===== config.mk =====
export PLATFORM = ihp-sg13g2
export DESIGN_NAME = restoring_divider
export DESIGN_NICKNAME = d
export VERILOG_FILES = /design/src/rtl/restoring_divider.sv
export SDC_FILE = /design/constraint.sdc
export NUM_CORES = 1
export LEC_CHECK = 0
export BUFFER_PORTS_ARGS = -buffer_cell sg13g2_buf_2
export CORE_MARGIN = 25
export CORE_UTILIZATION = 58
export DETAILED_ROUTE_END_ITERATION = 10
export GPL_TIMING_DRIVEN = 0
export PLACE_DENSITY = 0.79
export SLEW_MARGIN = 20
export SYNTH_ARGS = -nofsm -noshare
export SYNTH_HDL_FRONTEND = slang
export SYNTH_HIERARCHICAL = 1
export SYNTH_SLANG_ARGS = --single-unit

===== constraint.sdc =====
create_clock -name i_clock -period 2.05 [get_ports i_clock]
set_clock_uncertainty 0.2 [all_clocks]
set_input_delay 0.5125 -clock i_clock [delete_from_list [all_inputs] [get_ports i_clock]]
set_output_delay 0.5125 -clock i_clock [all_outputs]
set_load 0.01 [all_outputs]

===== src/rtl/restoring_divider.sv =====
// Multi-cycle restoring divider that produces one quotient bit per clock, with a start/busy/done handshake.
// Defining DIVIDER_SIGNED_EN enables two's-complement operands and a FIX state that restores the result signs.
module subtractor #(
  parameter int W = 9
) (
  input  logic [W-1:0] i_minuend,
  input  logic [W-1:0] i_subtrahend,
  output logic [W-1:0] o_difference,
  output logic         o_borrow
);
  assign {o_borrow, o_difference} = {1'b0, i_minuend} - {1'b0, i_subtrahend};
endmodule

module restoring_divider #(
  parameter int N = 8
) (
  input  logic         i_clock,
  input  logic         i_reset_n,
  input  logic         i_start,
  input  logic [N-1:0] i_dividend,
  input  logic [N-1:0] i_divisor,
  output logic         o_busy,
  output logic         o_done,
  output logic [N-1:0] o_quotient,
  output logic [N-1:0] o_remainder,
  output logic         o_div_by_zero
);
  localparam int CW = $clog2(N + 1);

`ifdef DIVIDER_SIGNED_EN
  typedef enum logic [1:0] {S_IDLE, S_RUN, S_FIX} state_t;
`else
  typedef enum logic [0:0] {S_IDLE, S_RUN} state_t;
`endif

  state_t        r_state, w_next;
  logic [N-1:0]  r_rem, r_q, r_div;
  logic [CW-1:0] r_cnt;
  logic          r_dz;
  logic [N:0]    w_t, w_diff;
  logic          w_borrow, w_take, w_last, w_accept;
  logic [N-1:0]  w_rem_nxt, w_q_nxt, w_dd_ld, w_dv_ld;
`ifdef DIVIDER_SIGNED_EN
  logic          r_neg_q, r_neg_r;
`endif

  assign o_busy   = (r_state != S_IDLE);
  assign w_accept = i_start & ~o_busy;
  assign w_last   = (r_cnt == CW'(N - 1));
  assign w_t      = {r_rem, r_q[N-1]};

  subtractor #(.W(N + 1)) u_sub (
    .i_minuend   (w_t),
    .i_subtrahend({1'b0, r_div}),
    .o_difference(w_diff),
    .o_borrow    (w_borrow)
  );

  // Without a borrow the difference is below the divisor, so bit N is always clear.
  assign w_take    = ~w_borrow & ~w_diff[N];
  assign w_rem_nxt = w_take ? w_diff[N-1:0] : w_t[N-1:0];
  assign w_q_nxt   = {r_q[N-2:0], w_take};

`ifdef DIVIDER_SIGNED_EN
  // A zero divisor keeps the raw dividend because it is returned as the remainder.
  assign w_dd_ld = (i_dividend[N-1] && (i_divisor != '0)) ? -i_dividend : i_dividend;
  assign w_dv_ld = i_divisor[N-1] ? -i_divisor : i_divisor;
`else
  assign w_dd_ld = i_dividend;
  assign w_dv_ld = i_divisor;
`endif

  always_ff @(posedge i_clock or negedge i_reset_n) begin
    if (!i_reset_n) r_state <= S_IDLE;
    else            r_state <= w_next;
  end

  always_comb begin
    w_next = r_state;
    case (r_state)
      S_IDLE: if (w_accept) w_next = S_RUN;
`ifdef DIVIDER_SIGNED_EN
      S_RUN:  if (r_dz) w_next = S_IDLE;
              else if (w_last) w_next = S_FIX;
      S_FIX:  w_next = S_IDLE;
`else
      S_RUN:  if (r_dz || w_last) w_next = S_IDLE;
`endif
      default: w_next = S_IDLE;
    endcase
  end

  always_ff @(posedge i_clock or negedge i_reset_n) begin
    if (!i_reset_n) begin
      r_rem         <= '0;
      r_q           <= '0;
      r_div         <= '0;
      r_cnt         <= '0;
      r_dz          <= 1'b0;
      o_done        <= 1'b0;
      o_quotient    <= '0;
      o_remainder   <= '0;
      o_div_by_zero <= 1'b0;
`ifdef DIVIDER_SIGNED_EN
      r_neg_q       <= 1'b0;
      r_neg_r       <= 1'b0;
`endif
    end else begin
      o_done <= 1'b0;
      case (r_state)
        S_IDLE: if (w_accept) begin
          o_quotient    <= '0;
          o_remainder   <= '0;
          o_div_by_zero <= 1'b0;
          r_rem         <= '0;
          r_cnt         <= '0;
          r_q           <= w_dd_ld;
          r_div         <= w_dv_ld;
          r_dz          <= (i_divisor == '0);
`ifdef DIVIDER_SIGNED_EN
          r_neg_q       <= i_dividend[N-1] ^ i_divisor[N-1];
          r_neg_r       <= i_dividend[N-1];
`endif
        end
        S_RUN: if (r_dz) begin
          o_quotient    <= '1;
          o_remainder   <= r_q;
          o_div_by_zero <= 1'b1;
          o_done        <= 1'b1;
        end else begin
          r_rem <= w_rem_nxt;
          r_q   <= w_q_nxt;
          r_cnt <= r_cnt + 1'b1;
`ifndef DIVIDER_SIGNED_EN
          if (w_last) begin
            o_quotient  <= w_q_nxt;
            o_remainder <= w_rem_nxt;
            o_done      <= 1'b1;
          end
`endif
        end
`ifdef DIVIDER_SIGNED_EN
        S_FIX: begin
          o_quotient  <= r_neg_q ? -r_q : r_q;
          o_remainder <= r_neg_r ? -r_rem : r_rem;
          o_done      <= 1'b1;
        end
`endif
        default: ;
      endcase
    end
  end
endmodule


==> metrics.txt, run 1 <==
status=finished, violations left; violated checks=setup timing; Starting Density=61.42%; Die Y=141.4 µm; Setup CP Type=flop to flop; Req. time, crit path=1.95 ns; CP endpoint kind=flop; DRT Wirelength=10.02 mm; total track usage=6.598%; Placement Setup Slack=-0.3112 ns; FF-to-FF Start=r_rem[3]$_DFFE_PN0P_; largest cells by area after synthesis=dfrbpq_1 49%, o21ai_1 11%, mux2_1 6.0%, inv_1 3.6%, nand2_1 3.6%; internal power=0.002868 W; layout cell share with drive strength beyond 1=20.34%; worst setup margin=-0.03131 ns; R2R setup slack=-0.03 ns; # setup viols final=8; area of the multi-input gates=2159 µm²; Port-buffer cells=37; fin. max-slew vios=0; cts hold-fix bufs=0; #FFs+latches synth=48; clk sinks=48; DRC violation count after routing=0; Hold Fails Final Rpt=0; Max Used Layer=Metal4; sw power=0.001334 W; core footprint=7887 µm²; final non-filler cell area=5839 µm²; power density over the cells=719.7 nW/µm²; reg2reg end=o_remainder[3]$_DFFE_PN0P_; Vias/cell=6.036; initial antenna violation count=0; cts bufs inserted=9; max-fanout violation count=0; TritonCTS clock tree=built; Seq pwr share=48.6%; Nets=434; FF/Latch Area=2364 µm²; Max IR drop VDD=7931 µV; CTS root buffer=buf_4; Routed Antenna Nets=0; Synth top area share=48.54%; vias in the first global route=2350; worst-margin pin slew=0.2535 ns; Synth Instances=304; Avg WL per Cell=24.25 µm; crit path capture=o_remainder[3]$_DFFE_PN0P_; largest net degree at the start of global routing=9; Post-Layout Cell Count=413; Net Sw Frac=31.74%; Max-Cap Viols=0; Reg2Reg Depth=13; CP max stage cell=dfrbpq_2; IO Pins=38; Comb pwr share=42.9%; Metal3 routed WL=4.404 mm; CP arrival=1.98 ns; Metal2 Routed Length=4.997 mm; final worst-path cycle share=101.5%; slowest cell delay on critical path=0.22 ns; GP Congestion=0.5150; synth warn=4; Critical Path, Cell by Cell=inv_2, a221oi_1, o21ai_1, buf_2, and2_1, a221oi_1, a221oi_1, nor2_1, buf_2, buf_8, mux2_1, o21ai_1, o21ai_1; total power=0.004202 W; fmax=480.5 MHz; RSZ-0062 raised after global routing=yes; Clock Path Buffers=2; H-Tree Depth=3; Core Util, Final=74.03%; standard-cell rows=23; Metal4 wire length=614 µm; crit path launch=r_rem[3]$_DFFE_PN0P_; Mapped Area=4844 µm²; Tapcell Cnt=0; Yosys cell types=32; placed cells=368; first-pass GRT wire length=14.73 mm; Die ar.=19990 µm²; Startpoint Class=flop; n_diodes=0; Slew headroom=89.89%; Synth-to-Final Area Change=20.52%; Cell Area, Placed=5376 µm²; Die Span X=141.4 µm; clock latency on the worst-skew pair=0.23 ns; detailed placement HPWL=7.400 mm; final worst path period need=2.081 ns; P_leak=166.4 nW; Clock power frac=8.4%; Hold Path Class=flop to flop; syn avg cell area=15.94 µm²; Starting DRT DRC Count=171; Pre-antenna DRT Iters=4; post-synthesis sequential area ratio=48.54%; Yosys top cell by area=dfrbpq_1; Reg clk slew, reported paths=0.05 ns; Fill cells=355; maximum fanout along the worst path=8; Vias=2493; total gr overflow=0
cell usage in the layout, fill, tap and decap left out:
cell type	Yosys	routed
mux2_1	16	16
a22oi_1	8	8
or2_1	2	2
a21oi_1	17	15
nor2_1	18	18
inv_2	2	3
nand2b_1	9	9
dfrbpq_2	0	7
nor2b_2	3	3
nor3_1	7	7
xor2_1	3	3
dfrbpq_1	48	41
nand2_1	24	24
xnor2_1	11	11
buf_1	4	59
inv_1	32	31
and4_1	2	2
and2_2	1	1
buf_4	3	12
buf_2	3	44
o21ai_1	59	59
a21oi_2	2	4
and2_1	4	4
nor4_1	4	2
nand2_2	1	1
and3_1	2	2
nor2b_1	4	4
nand3_1	3	3
a21o_1	2	2
nor4_2	0	2
nor2_2	3	3
buf_8	3	4
a221oi_1	3	3
tielo	1	4
state kept, by name, indices dropped and copies added (netlist names), 4 cells and up:
register,flops
o_remainder,8
r_cnt,4
r_div,8
o_quotient,8
r_q,8
r_rem,8
metrics by stage:
stage	hold WS (ns)	setup TNS, ns
after global routing	0.1178	-2.282
final	0.08377	-0.1821
after CTS	0.08891	0
after detailed placement	0.07618	-3.750
after floorplan	0.06252	0
after global placement	0.07312	-1.376
synthesized netlist by cell type (all sizes together):
cell and count:
nor2b 7, nand2 25, and4 2, a21o 2
xnor2 11, and2 5, nor2 21, tielo 1
inv 34, nand2b 9, nor3 7, nor4 4
dfrbpq 48, buf 13, and3 2, a221oi 3
or2 2, nand3 3, mux2 16, xor2 3
a21oi 19, o21ai 59, a22oi 8
critical path: cells and delay by family, from the launching register on:
| family | cells | cell delay (ns) |
|---|---|---|
| DFF | 1 | 0.22 |
| AOI/OAI and AO/OA | 6 | 0.84 |
| muxes | 1 | 0.19 |
| and+or+nand+nor | 2 | 0.18 |
| buffers and inverters | 4 | 0.34 |
power groups by stage:
stage               registers [W]  logic [W]  clock network (W)
finish                    0.00204    0.00180           0.000354
detailed placement        0.00205    0.00156                  0
floorplan                 0.00203    0.00110                  0
global placement          0.00203    0.00147                  0
CTS                       0.00204    0.00167           0.000359
global route              0.00208    0.00200           0.000396
timing repair:
| action | in CTS | in global routing |
|---|---|---|
| endpoints found under the setup margin | 16 | 17 |
| pin swaps | 6 | 17 |
| setup buffers | 16 | 29 |
| gates resized for setup | 10 | 8 |
kinds of logic after synthesis:
| group | after synthesis | share of synthesized area [%] |
|---|---|---|
| AOI/OAI and AO/OA | 91 | 18.05 |
| xor gates and xnor gates | 14 | 4.195 |
| buffers and inverters | 47 | 7.416 |
| DFF | 48 | 48.54 |
| muxes | 16 | 5.993 |
| other | 1 | 0.1498 |
| and+or+nand+nor | 87 | 15.66 |
how the worst min path moves through the flow:
stage / startpoint / to / slack [ns] / cells past startpoint
2_1_floorplan: r_q[1]$_DFFE_PN0P_ / r_q[1]$_DFFE_PN0P_ / 0.06 / 2
3_5_place_dp: r_q[2]$_DFFE_PN0P_ / r_q[2]$_DFFE_PN0P_ / 0.08 / 2
5_1_grt: r_q[4]$_DFFE_PN0P_ / r_q[4]$_DFFE_PN0P_ / 0.12 / 2
3_3_place_gp: r_q[2]$_DFFE_PN0P_ / r_q[2]$_DFFE_PN0P_ / 0.07 / 2
4_1_cts: r_q[2]$_DFFE_PN0P_ / r_q[2]$_DFFE_PN0P_ / 0.09 / 2
6_report: r_q[2]$_DFFE_PN0P_ / r_q[2]$_DFFE_PN0P_ / 0.08 / 2
cell type report:
cell class | instances | area share, %
plain buffers | 13 | 2.921
clock buffers | 9 | 2.237
inverters | 34 | 3.263
multi-input cells | 208 | 36.98
flip-flops and latches | 48 | 40.49
tie cells | 4 | 0.4972
repair buffers | 97 | 13.61
per-layer routing:
layer / global-route usage, % / vias up
Metal5: 0 / -
Metal4: 0.04669 / 0
Metal3: 10.67 / 101
Metal2: 16.32 / 1111
Metal1: - / 1281
No activity file was read; power rests on OpenSTA's default activity.
==> run 2, diff against run 1 <==
REMOVE_ABC_BUFFERS = 1   (was unset)
SLEW_MARGIN = 25   (was 20)
==> run 2 against run 1 <==
- the flow now finishes without violations
- first-iteration DRC count grew 0.58%
- sequential power about the same
- non-clock buffer count shrank 19
- largest power group unchanged
- highest routed layer is now Metal5
==> metrics.txt, run 2 (synthesized netlist as in run 1, its figures left out) <==
Die Span X=141.4 µm; commonest non-fill, non-tap cell in the layout=o21ai_1; Synth-to-Final Area Change=15.96%; Die Y=141.4 µm; GP Congestion=0.4948; Starting DRT DRC Count=172; total power=0.004085 W; sw power=0.001322 W; largest net degree at the start of global routing=9; Hold Path Class=flop to flop; Post-Layout Cell Count=394; Fill cells=393; CP max stage cell=dfrbpq_2; fin. max-slew vios=0; max-fanout violation count=0; Routed Antenna Nets=0; status=complete, no violations; final worst-path cycle share=99.98%; worst setup margin=0.0004767 ns; placed cells=362; CTS root buffer=buf_4; cts hold-fix bufs=0; H-Tree Depth=3; Slew headroom=90.30%; Clock power frac=8.8%; commonest cells after routing, fill and taps aside=59 x o21ai_1, 48 x buf_1, 42 x buf_2, 41 x dfrbpq_1, 32 x inv_1; power density over the cells=727.3 nW/µm²; Avg WL per Cell=26.42 µm; Setup CP Type=flop to flop; RSZ-0062 raised after global routing=yes; worst-margin pin slew=0.2432 ns; Seq pwr share=49.7%; Port-buffer cells=37; slowest cell delay on critical path=0.19 ns; standard-cell rows=23; Tapcell Cnt=0; Vias=2477; final worst path period need=2.050 ns; # setup viols final=0; Comb pwr share=41.5%; total track usage=7.146%; Placement Setup Slack=-0.2035 ns; CP most frequent cell=o21ai_1; Vias/cell=6.287; Starting Density=61.42%; Req. time, crit path=1.96 ns; TritonCTS clock tree=built; vias in the first global route=2444; CP endpoint kind=flop; Die ar.=19990 µm²; layout cell share with drive strength beyond 1=18.78%; Startpoint Class=flop; initial antenna violation count=0; core footprint=7887 µm²; Max-Cap Viols=0; fmax=487.9 MHz; Reg clk slew, reported paths=0.05 ns; Core Util, Final=71.22%; maximum fanout along the worst path=8; DRT Wirelength=10.41 mm; detailed placement HPWL=7.497 mm; first-pass GRT wire length=15.74 mm; n_diodes=0; Net Sw Frac=32.36%; final hold slack=0.08948 ns; CP arrival=1.96 ns; Max IR drop VDD=5376 µV; Critical Path, Cell by Cell=nor2b_2, o21ai_1, o21ai_1, buf_2, and4_1, nor4_2, xnor2_1, nor2_2, buf_8, mux2_1, o21ai_1, o21ai_1; Pre-antenna DRT Iters=4; P_leak=169.8 nW; IO Pins=38; internal power=0.002763 W; clk sinks=48; cts bufs inserted=9; total gr overflow=0; Clock Path Buffers=2; Hold Fails Final Rpt=0; DRC violation count after routing=0; Nets=415; clock latency on the worst-skew pair=0.23 ns
[run 2: power groups by stage]
stage | combinational, W | sequential (W) | clock (W)
floorplan | 0.000975 | 0.00205 | 0
global placement | 0.00132 | 0.00208 | 0
detailed placement | 0.00149 | 0.00204 | 0
CTS | 0.00155 | 0.00203 | 0.000371
global route | 0.00186 | 0.00206 | 0.000404
finish | 0.00169 | 0.00203 | 0.000360
[run 2: area by class of cell]
class                   instances  area, µm²  area share [%]
clock buffers                   9      130.6           2.326
repair buffers                 91      753.0           13.40
flip-flops and latches         48       2364           42.09
inverters                      34      188.7           3.359
tie cells                       4      29.03          0.5168
multi-input cells             208       2152           38.31
[run 2: final timing paths]
check / from / to / slack (ns) / cells after the start
worst max-delay path: r_div[0]$_DFFE_PN0P_ / o_remainder[3]$_DFFE_PN0P_ / 0.0005 / 12
worst min-delay path: r_q[5]$_DFFE_PN0P_ / r_q[5]$_DFFE_PN0P_ / 0.09 / 2
worst max register to register: r_div[0]$_DFFE_PN0P_ / o_remainder[3]$_DFFE_PN0P_ / 0.0005 / 12
worst min register to register: r_q[5]$_DFFE_PN0P_ / r_q[5]$_DFFE_PN0P_ / 0.09 / 2
max in group asynchronous: i_reset_n / r_cnt[2]$_DFFE_PN0P_ / 0.89 / 3
min in group asynchronous: i_reset_n / r_rem[7]$_DFFE_PN0P_ / 0.43 / 2
[run 2: routing by layer]
metal,vias up,track usage [%],routed length [µm]
Metal1,1239,-,-
Metal2,1136,18.25,5413
Metal3,100,10.67,4313
Metal4,2,0.6303,651
Metal5,-,0,32
[run 2: worst max-delay path: cells and delay by family, from the launching register on]
kind	cells	cell delay, ns
mux	1	0.17
xor+xnor	1	0.16
simple gates	4	0.46
buf+inv	2	0.24
flops	1	0.19
compound gates	4	0.50
[run 2: per-stage QoR]
step	cell area, µm²	setup TNS, ns
after CTS	5463	0
after global routing	5617	-0.7251
after detailed placement	5256	-2.228
after global placement	5031	-4.251
after floorplan	4696	0
final	5617	0
[run 2: what timing repair did]
item,in CTS,in global routing
pin swaps,2,10
resized for setup,3,14
setup buffers,9,15
endpoints found under the setup margin,15,19
